<file path="config.mk">
export PLATFORM = ihp-sg13g2
export DESIGN_NAME = de3d_tc_mc_rd
export DESIGN_NICKNAME = d
export VERILOG_FILES = /design/src/rtl/de3d_tc_mc_rd.sv
export SDC_FILE = /design/constraint.sdc
export NUM_CORES = 1
export LEC_CHECK = 0
export BUFFER_PORTS_ARGS = -buffer_cell sg13g2_buf_4
export CORE_ASPECT_RATIO = 1.5
export CORE_UTILIZATION = 30
export CTS_CLUSTER_DIAMETER = 60
export CTS_CLUSTER_SIZE = 4
export DETAILED_ROUTE_END_ITERATION = 10
export MAX_ROUTING_LAYER = Metal4
export PLACE_DENSITY_LB_ADDON = 0.15
export SETUP_SLACK_MARGIN = 0.1
export SYNTH_ARGS = -nofsm -noshare
export SYNTH_HDL_FRONTEND = slang
export SYNTH_SLANG_ARGS = --single-unit
</file>
<file path="constraint.sdc">
create_clock -name mclock -period 7.81 [get_ports mclock]
set_input_delay 0.781 -clock mclock [delete_from_list [all_inputs] [get_ports mclock]]
set_output_delay 0.781 -clock mclock [all_outputs]
set_load 0.01 [all_outputs]
</file>
<file path="src/rtl/de3d_tc_mc_rd.sv">
// Texture-cache MC read side: streams one stored line back out of the lo/hi RAM pair in beat order.
// Optional macro TC_MC_RD_CRIT_EN: start at rd_beat (critical beat first) and wrap modulo BEATS.

module de3d_tc_mc_rd #(
  parameter int unsigned LINE_W = 6,
  parameter int unsigned BEATS  = 4,
  parameter int unsigned DATA_W = 128
) (
  input  logic                            mclock,
  input  logic                            rst,
  input  logic                            rd_req,
  input  logic [LINE_W-1:0]               rd_line,
  input  logic                            rd_ram_sel,
  input  logic [$clog2(BEATS)-1:0]        rd_beat,
  output logic                            rd_ack,
  output logic                            rd_busy,
  output logic                            ram_ren_lo,
  output logic                            ram_ren_hi,
  output logic [LINE_W+$clog2(BEATS)-2:0] ram_addr,
  input  logic [DATA_W-1:0]               ram_dout_lo,
  input  logic [DATA_W-1:0]               ram_dout_hi,
  output logic [DATA_W-1:0]               rd_data,
  output logic                            rd_valid,
  output logic                            rd_last,
  input  logic                            rd_stall
);

  localparam int unsigned BEAT_W = $clog2(BEATS);
  localparam int unsigned ADDR_W = LINE_W + BEAT_W - 1;
  localparam int unsigned FULL_W = LINE_W + BEAT_W;

  typedef enum logic [1:0] {
    ST_IDLE  = 2'd0,
    ST_READ  = 2'd1,
    ST_DRAIN = 2'd2
  } state_e;

  state_e              state_q;
  logic [LINE_W-1:0]   line_q;
  logic                sel_q;
  logic [BEAT_W-1:0]   b_q;
  logic [BEAT_W-1:0]   cnt_q;
  logic [ADDR_W-1:0]   addr_q;
  logic                bank_q;

  logic                p_v_q;
  logic                p_bank_q;
  logic                p_last_q;

  logic                skid_v_q;
  logic                skid_last_q;
  logic [DATA_W-1:0]   skid_data_q;

  logic                rd_valid_q;
  logic                rd_last_q;
  logic [DATA_W-1:0]   rd_data_q;

  logic                ack_c;
  logic                issue_c;
  logic                last_issue_c;
  logic                accept_last_c;
  logic                out_free_c;
  logic [BEAT_W-1:0]   b_d;
  logic [BEAT_W-1:0]   b0_c;
  logic [DATA_W-1:0]   mux_c;

  // Both RAMs hold beat pairs, so the shared address drops the bank bit of the beat index.
  function automatic logic [ADDR_W-1:0] addr_of(input logic [LINE_W-1:0] line,
                                                input logic [BEAT_W-1:0] beat);
    logic [FULL_W-1:0] full;
    full = {line, beat};
    return ADDR_W'(full >> 1);
  endfunction

`ifdef TC_MC_RD_CRIT_EN
  assign b0_c = rd_beat;
`else
  logic unused_rd_beat_c;
  assign unused_rd_beat_c = ^rd_beat;
  assign b0_c = '0;
`endif

  assign ack_c         = rd_req & (state_q == ST_IDLE);
  assign issue_c       = (state_q == ST_READ) & ~rd_stall & ~skid_v_q;
  assign last_issue_c  = (cnt_q == BEAT_W'(BEATS - 1));
  assign b_d           = b_q + BEAT_W'(1);
  assign accept_last_c = rd_valid_q & rd_last_q & ~rd_stall;
  assign out_free_c    = ~rd_valid_q | ~rd_stall;
  assign mux_c         = p_bank_q ? ram_dout_hi : ram_dout_lo;

  // Line sequencer: address and bank of the next beat are precomputed so an issue only gates the enable.
  always_ff @(posedge mclock or posedge rst) begin
    if (rst) begin
      state_q <= ST_IDLE;
      line_q  <= '0;
      sel_q   <= 1'b0;
      b_q     <= '0;
      cnt_q   <= '0;
      addr_q  <= '0;
      bank_q  <= 1'b0;
    end else begin
      case (state_q)
        ST_IDLE: begin
          if (ack_c) begin
            line_q  <= rd_line;
            sel_q   <= rd_ram_sel;
            b_q     <= b0_c;
            cnt_q   <= '0;
            addr_q  <= addr_of(rd_line, b0_c);
            bank_q  <= b0_c[0] ^ rd_ram_sel;
            state_q <= ST_READ;
          end
        end
        ST_READ: begin
          if (issue_c) begin
            b_q    <= b_d;
            cnt_q  <= cnt_q + BEAT_W'(1);
            addr_q <= addr_of(line_q, b_d);
            bank_q <= b_d[0] ^ sel_q;
            if (last_issue_c) begin
              state_q <= ST_DRAIN;
            end
          end
        end
        ST_DRAIN: begin
          if (accept_last_c) begin
            state_q <= ST_IDLE;
          end
        end
        default: state_q <= ST_IDLE;
      endcase
    end
  end

  // Return path: bank tag rides with the read, then output register with a one-entry skid behind it.
  always_ff @(posedge mclock or posedge rst) begin
    if (rst) begin
      p_v_q       <= 1'b0;
      p_bank_q    <= 1'b0;
      p_last_q    <= 1'b0;
      skid_v_q    <= 1'b0;
      skid_last_q <= 1'b0;
      skid_data_q <= '0;
      rd_valid_q  <= 1'b0;
      rd_last_q   <= 1'b0;
      rd_data_q   <= '0;
    end else begin
      p_v_q    <= issue_c;
      p_bank_q <= bank_q;
      p_last_q <= issue_c & last_issue_c;
      if (out_free_c) begin
        if (skid_v_q) begin
          rd_data_q  <= skid_data_q;
          rd_last_q  <= skid_last_q;
          rd_valid_q <= 1'b1;
          skid_v_q   <= 1'b0;
        end else begin
          rd_valid_q <= p_v_q;
          rd_last_q  <= p_v_q & p_last_q;
          if (p_v_q) begin
            rd_data_q <= mux_c;
          end
        end
      end else if (p_v_q) begin
        // Issues stop while the skid is occupied, so it is always empty here.
        skid_data_q <= mux_c;
        skid_last_q <= p_last_q;
        skid_v_q    <= 1'b1;
      end
    end
  end

  assign rd_ack     = ack_c;
  assign rd_busy    = (state_q != ST_IDLE);
  assign ram_ren_lo = issue_c & ~bank_q;
  assign ram_ren_hi = issue_c & bank_q;
  assign ram_addr   = addr_q;
  assign rd_data    = rd_data_q;
  assign rd_valid   = rd_valid_q;
  assign rd_last    = rd_last_q;

endmodule

</file>
==> results of run 1 <==
==> routing by layer <==
metal | vias to the layer above | track usage [%] | part of all wire [%]
Metal5 | - | - | 0
Metal4 | 0 | 0 | 0.38
Metal3 | 31 | 12.3 | 48
Metal2 | 4802 | 16.0 | 52
Metal1 | 6018 | - | -
==> state kept, by name, summed over array words and instances (netlist names), 2 cells and up <==
register,flops
rd_data,128
state_q,2
ram_addr,7
line_q,6
skid_data_q,128
cnt_q,2
==> layout by cell type (no fill, tap or decap), types with 2 or more instances in the layout <==
cell type | Yosys | layout
buf_4 | 12 | 407
dfrbpq_1 | 283 | 283
o21ai_1 | 260 | 260
nand2_1 | 258 | 258
buf_1 | 25 | 191
mux2_1 | 152 | 152
nor2b_1 | 132 | 132
a21oi_1 | 129 | 129
buf_16 | 10 | 97
inv_1 | 5 | 8
nand2b_1 | 4 | 4
and2_1 | 3 | 3
inv_2 | 0 | 3
nor2_2 | 2 | 2
or2_1 | 2 | 2
nor2_1 | 2 | 2
nand4_1 | 2 | 2
a21o_1 | 2 | 2
nand3b_1 | 2 | 2
==> Yosys cell counts, types with 3 or more instances <==
library cell,count,area share [%]
dfrbpq_1,283,55
o21ai_1,260,9.4
nand2_1,258,7.4
mux2_1,152,11
nor2b_1,132,4.8
a21oi_1,129,4.6
buf_2,38,1.4
buf_1,25,0.72
buf_8,22,2.1
buf_4,12,0.69
buf_16,10,1.8
inv_1,5,0.11
nand2b_1,4,0.14
and2_1,3,0.11
==> power by group <==
group	internal, mW	total [mW]	switching (mW)
logic	1.01	1.92	0.913
clock network	1.80	2.42	0.622
registers	2.92	3.16	0.240
==> metrics by stage <==
stage	util [%]	hold slack [ns]	worst slack, ns
after global placement	37.1	0.237	4.92
after detailed placement	37.1	0.244	4.87
after floorplan	-	0.211	2.05
final	42.5	0.243	5.30
after global routing	42.5	0.258	5.12
after CTS	42.5	0.248	5.25
==> worst max-delay path: stages <==
cell     delay [ns]
buf_4          0.07
nand2_2        0.05
nor2b_1        0.32
buf_1          0.29
buf_1          0.23
buf_1          0.24
buf_1          0.25
buf_1          0.26
mux2_1         0.21
==> final timing paths <==
check | to | startpoint | slack (ns)
min in group asynchronous | skid_data_q[26] | rst | 0.86
max reg2reg | rd_data[115] | skid_v_q | 5.56
max in group asynchronous | rd_data[71] | rst | 5.49
min reg2reg | p_bank_q | bank_q | 0.24
max | rd_data[115] | rd_stall | 5.30
min | p_bank_q | bank_q | 0.24
==> kinds of logic (layout without fill, tap and decap cells) <==
group / Yosys count / after routing
mux: 152 / 152
compound gates: 392 / 392
flops: 283 / 283
simple gates: 411 / 411
xor+xnor: 1 / 1
buf+inv: 112 / 706
==> layout make-up <==
| cell class | instances | share of cell area (%) |
|---|---|---|
| sequential | 283 | 39.3 |
| clock buffer | 97 | 12.5 |
| inverter | 5 | 0.0772 |
| timing repair buffer | 598 | 20.7 |
| clock inverter | 6 | 0.108 |
| multi-input combinational | 956 | 27.3 |
==> run metrics, run 1 <==
simple-gate share of the synthesized area 13.0%; Slew headroom 83.9%; vias in the first global route 12000; crit path time final 2.51 ns; peak supply drop 0.00429 V; RSZ-0062 raised after global routing no; largest family of logic cells by synthesized area compound AO/OA/AOI/OAI gates; DR pass1 iterations 4; CTS sink cnt 283; H-tree level count 4; Root Buffer buf_16; CTS tree built; postcts setup bufs 0; count of cell types in the netlist 26; TAP cells 0; largest net degree at the start of global routing 17; Worst Reg-to-Reg Cells 8; Clock Skew 0.00603 ns; clk buf depth 3; Congestion Overflow GR 0; crit path capture type flip-flop; cts repair resizes 0; area of the multi-input gates 0.00962 mm2; Port Buf Inserts 407; Sequential cell area 0.0139 mm2; commonest register cell after synthesis dfrbpq_1; status finished with violations; failing checks fanout limit; Final Setup Violations 0; Placeable Area 0.0830 mm2; min-delay worst type flip-flop to flip-flop; Num CTS Buffers 90; Die Area 0.106 mm2; # hold bufs at CTS 0; worst-path fanout max 8; xor/xnor cell area share of the yosys netlist 0.0576%; Routed Antenna Nets 0; nets 2203; Post-Syn Area 0.0252 mm2; required time of the critical path 8.00 ns; power density over cell area 213 mW/mm2; total chip power 7.51 mW; WL per Instance 29.3 um; Initial Util 30.3%; DP HPWL 46200 um; Via-to-Cell Ratio 5.58; post-route setup TNS 0 ns; dpl cell area 0.0308 mm2; Total GRT Usage 9.65%; post-route cell area 0.0352 mm2; via count 10900; Max-Cap Viols 0; Ys Warns 1; Period Utilization, post-route 32.1%; routed wl Metal4 214 um; Worst-Margin Slew 0.404 ns; routability congestion estimate 0.697; Metal3 WL post-DR 27400 um; Syn Nets 1620; fin. max-slew vios 0; I/O pin count 410; Finished Layout Cells 1945; Post-route DRC 0; number of cells on the worst hold path 0; max-fanout violation count 1; first-pass GRT wire length 86600 um; register area share after synthesis 55.1%; ANT cells 0; Area growth syn-to-layout 39.9%; Arr. time, crit path 2.70 ns; crit path kind primary input to flip-flop; Mean Syn Cell Area 18.6 um2; Static Leakage 3310 nW; Clock transition at path regs 0.02 ns; Max Fclk 399 MHz; Metal2 WL 29300 um; Die W 272 um; initial antenna violation count 0; Die Y-Extent 390 um; Mapped Cells 1351; placed insts 1842; Hold Fails Final Rpt 0; share of layout cells above drive strength 1 26.3%; synthesized-area fraction occupied by ao, oa, aoi and oai cells 14.2%; # fillers 4912; proportion of synthesized area in mux cells 11.0%; Seq cells post-synth 283; Clock Latency Late Sink 0.31 ns; # rows 93; final WL 57000 um; DRT iter0 DRCs 359; Worst setup SP type primary input
Note: power is estimated with default switching activity, not from simulation.
==> inputs of run 2 (changes only) <==
Clock period 7.81 ns to 2.5 ns, I/O delays scaled along.
==> run 2 against run 1 <==
The run still ends with fanout limit unresolved. Count of clock-buffer cells in the layout did not move. Register-to-register slack got worse by 4.7 ns. Critical path depth fell by 4. Combinational power rose to 3.2 times the previous value. Critical path type is now flip-flop to flip-flop. Largest cell class unchanged. Highest routed layer unchanged.
==> run metrics, run 2 (same netlist as run 1, synthesis figures left out) <==
power density over cell area 663 mW/mm2; Root Buffer buf_16; Metal3 WL post-DR 28100 um; crit path kind flip-flop to flip-flop; TAP cells 0; DR pass1 iterations 4; largest net degree at the start of global routing 17; ANT cells 0; max-fanout violation count 1; Worst Reg-to-Reg Cells 5; Via-to-Cell Ratio 5.56; # hold bufs at CTS 0; peak supply drop 0.0211 V; initial antenna violation count 0; Die Area 0.106 mm2; commonest non-fill, non-tap cell in the layout buf_4; failing checks fanout limit; sequential share of power 42.0%; RSZ-0062 raised after global routing no; H-tree level count 4; Port Buf Inserts 407; CTS tree built; worst-path fanout max 8; CTS sink cnt 283; Max Fclk 627 MHz; Die Y-Extent 390 um; Static Leakage 3290 nW; Comb power frac 25.8%; Worst setup SP type flip-flop; Routed Antenna Nets 0; Setup WS pre-CTS 0.838 ns; crit path time final 1.60 ns; postcts setup bufs 0; DP HPWL 46500 um; area of the multi-input gates 0.00962 mm2; Slowest-stage cell, CP dfrbpq_1; critical-path cell list nor2_2, nor2b_1, buf_1, buf_1, mux2_1; crit path capture type flip-flop; post-route setup TNS 0 ns; Area growth syn-to-layout 40.7%; nets 2222; status finished with violations; Metal2 WL 29400 um; Finished Layout Cells 1963; Die W 272 um; Post-route DRC 0; final WL 57700 um; first-pass GRT wire length 87000 um; cell mode on critical path buf_1; Hold Fails Final Rpt 0; DR top layer Metal4; Slew headroom 81.4%; min-delay worst type primary input to flip-flop; # rows 93; Int Pwr 17.9 mW; Clock power frac 32.2%; Period Utilization, post-route 63.8%; Clock transition at path regs 0.02 ns; clk buf depth 3; switching part of the total 23.7%; post-route setup slack 0.904 ns; Final Setup Violations 0; routed wl Metal4 168 um; Initial Util 30.3%; routability congestion estimate 0.720; R2R setup slack 0.90 ns; cts repair resizes 0; # fillers 4935; Arr. time, crit path 1.79 ns; Max-Cap Viols 0; Placeable Area 0.0830 mm2; Critical Path Max Stage Delay 0.30 ns; vias in the first global route 12000; via count 10900; switching power total 5.56 mW; Num CTS Buffers 89; Clock Skew 0.0148 ns; DRT iter0 DRCs 402; placed insts 1862; fin. max-slew vios 0; Total GRT Usage 9.72%; Sequential cell area 0.0139 mm2; Congestion Overflow GR 0; I/O pin count 410; Worst-Margin Slew 0.466 ns; most frequent cells in the layout 410 x buf_4, 283 x dfrbpq_1, 260 x o21ai_1; Clock Latency Late Sink 0.32 ns; WL per Instance 29.4 um; number of cells on the worst hold path 3; share of layout cells above drive strength 1 26.9%; required time of the critical path 2.70 ns
run 2: cell types whose count changed in the layout (fill, tap and decap cells not counted), sizes merged:
cell	before	now
inv	11	9
buf	695	715
run 2: area by class of cell:
type | count | share of cell area, %
Inverter | 5 | 0.0921
Timing Repair Buffer | 618 | 21.2
Multi-Input combinational cell | 956 | 27.1
Clock inverter | 4 | 0.0666
Clock buffer | 97 | 12.4
Sequential cell | 283 | 39.1
run 2: critical path: cells and delay by family, from the launching register on:
kind | cells | cell delay (ns)
muxes | 1 | 0.22
and+or+nand+nor | 2 | 0.40
buffers and inverters | 2 | 0.57
DFF | 1 | 0.30
run 2: power by group through the flow:
stage | sequential, mW | combinational [mW] | clock [mW]
after CTS | 9.92 | 6.23 | 7.64
after detailed placement | 9.94 | 6.23 | 0
after floorplan | 9.91 | 3.96 | 0
after global placement | 9.90 | 6.17 | 0
final | 9.88 | 6.07 | 7.56
after global routing | 10.1 | 6.80 | 7.85
run 2: per-layer routing:
layer / track usage, % / up-vias
Metal1: - / 6062
Metal2: 15.8 / 4816
Metal3: 12.6 / 45
Metal4: 0.0158 / 0
Metal5: - / -
run 2: path summary, 6_finish.rpt:
| check | from | to |
|---|---|---|
| worst max-delay path | skid_v_q | rd_data[74] |
| worst min register to register | bank_q | p_bank_q |
| min in group asynchronous | rst | ram_addr[0] |
| worst max register to register | skid_v_q | rd_data[74] |
| worst min-delay path | rd_stall | skid_v_q |
| max in group asynchronous | rst | skid_data_q[100] |
run 2: stage by stage:
stage	hold slack [ns]	utilization, %	cell area, um2	power [mW]
4_1_cts	0.0670	42.7	35400	23.8
6_report	0.129	42.7	35400	23.5
2_1_floorplan	0.211	-	25200	13.9
3_5_place_dp	0.231	37.4	31000	16.2
3_3_place_gp	0.231	37.4	31000	16.1
5_1_grt	0.0690	42.7	35400	24.7
==> inputs of run 3 (changes only) <==
Clock period 2.5 ns to 1.36 ns, I/O delays scaled along.
==> run 3 against run 2 <==
The flow still finishes with violations (fanout limit). Critical path type unchanged. Combinational power rose by 94%. Power is 86% higher. Global-route usage about the same. First-iteration DRC count down 15%. Sequential share of layout area shrank 0.80 points. Flip-flop and latch count unchanged. Critical path depth increased by 1. Sequential power up 83%. Register-to-register slack worse by 0.72 ns. Via count rose by 1.1%. Non-clock buffer count rose by 45.
==> run metrics, run 3 (same netlist as run 1, synthesis figures left out) <==
Int Pwr 33.4 mW; most frequent cells in the layout 415 x buf_4, 282 x dfrbpq_1, 260 x o21ai_1; Die W 272 um; min-delay worst type primary input to flip-flop; Clock Skew 0.00922 ns; Placeable Area 0.0830 mm2; DR pass1 iterations 4; required time of the critical path 1.54 ns; Congestion Overflow GR 0; dpl cell area 0.0315 mm2; switching part of the total 23.7%; largest net degree at the start of global routing 17; RSZ-0062 raised after global routing yes; crit path time final 1.18 ns; TAP cells 0; Die Area 0.106 mm2; worst r2r src p_v_q; Clock transition at path regs 0.02 ns; crit path capture type flip-flop; R2R setup slack 0.18 ns; status finished with violations; peak supply drop 0.0261 V; clk buf depth 3; Routed Antenna Nets 0; Hold Worst Slack 0.0750 ns; Hold Crit Endpoint rd_last; DR top layer Metal4; Root Buffer buf_16; vias in the first global route 11900; number of cells on the worst hold path 4; placed insts 1892; DRT iter0 DRCs 343; CTS tree built; Num CTS Buffers 89; nets 2267; RR Endpoint skid_data_q[25]; H-tree level count 4; routability congestion estimate 0.717; Final Setup Violations 0; Total GRT Usage 9.68%; Period Utilization, post-route 86.7%; Post-route DRC 0; switching power total 10.4 mW; via count 11000; Max Fclk 848 MHz; ANT cells 0; Die Y-Extent 390 um; HP Start rd_stall; worst-path fanout max 8; Metal3 WL post-DR 26800 um; Worst Reg-to-Reg Cells 6; final WL 58000 um; post-route setup TNS 0 ns; CTS sink cnt 283; WL per Instance 28.9 um; Clock Latency Late Sink 0.32 ns; Metal2 WL 31100 um; fin. max-slew vios 0; power density over cell area 1210 mW/mm2; Initial Util 30.3%; Hold Fails Final Rpt 0; Area growth syn-to-layout 43.7%; Static Leakage 3250 nW; DP HPWL 47000 um; Comb power frac 26.9%; share of layout cells above drive strength 1 29.6%; initial antenna violation count 0; Finished Layout Cells 2007; I/O pin count 410; post-route cell area 0.0362 mm2; Arr. time, crit path 1.36 ns; commonest non-fill, non-tap cell in the layout buf_4; # rows 93; Slew headroom 90.8%; sequential share of power 41.4%; first-pass GRT wire length 86400 um; failing checks fanout limit; crit path kind flip-flop to flip-flop; Port Buf Inserts 407; max-fanout violation count 1; Worst setup SP type flip-flop; Via-to-Cell Ratio 5.50; Worst-Margin Slew 0.231 ns; Clock power frac 31.7%; Max-Cap Viols 0; routed wl Metal4 124 um
-- run 3: power groups by stage --
stage / Combinational, mW / Clock, mW / Sequential [mW]
6_report: 11.8 / 13.9 / 18.1
5_1_grt: 13.0 / 14.4 / 18.5
4_1_cts: 12.0 / 14.0 / 18.2
3_5_place_dp: 11.9 / 0 / 18.2
3_3_place_gp: 11.8 / 0 / 18.2
2_1_floorplan: 7.28 / 0 / 18.2
-- run 3: critical path, cell delays in order, from the launching register on --
cell and delay, ns:
dfrbpq_1 0.21, nand3_1 0.15, buf_1 0.10, buf_2 0.11, buf_1 0.17, buf_1 0.17
o21ai_1 0.13
-- run 3: how the worst max path moves through the flow --
stage	startpoint	end	slack, ns	cells past startpoint
final	p_v_q	skid_data_q[25]	0.18	6
after global routing	skid_v_q	rd_data[88]	0.07	6
after CTS	state_q[0]	ram_ren_lo	0.09	4
after detailed placement	rd_valid	skid_data_q[25]	0.07	5
after global placement	skid_v_q	rd_data[80]	0.10	6
after floorplan	rst	b_q[0]	0.40	1
-- run 3: through the flow --
stage,util (%),setup slack (ns),power (mW)
after CTS,43.5,0.0923,44.2
after floorplan,-,0.400,25.5
after global placement,38.0,0.100,30.0
final,43.6,0.181,43.7
after detailed placement,38.0,0.0674,30.1
after global routing,43.6,0.0709,45.9
-- run 3: cell type report --
class,count,area (um2)
multi-input cells,956,9640
clock inverters,3,20.0
flip-flops and latches,283,13900
inverters,5,39.9
clock buffers,97,4400
repair buffers,663,8220
fillers,4932,46800
-- run 3: per-layer routing --
metal	global-route usage [%]	up-vias
Metal5	-	-
Metal4	0	0
Metal3	11.7	35
Metal2	16.8	4854
Metal1	-	6152
-- run 3: what timing repair did --
action | in CTS | in global routing
endpoints found under the hold margin | 9 | 2
gates resized for setup | 3 | 14
hold buffers | 9 | 1
setup endpoints to repair | 25 | 100
setup buffers | 3 | 2
pin swaps | 2 | 1
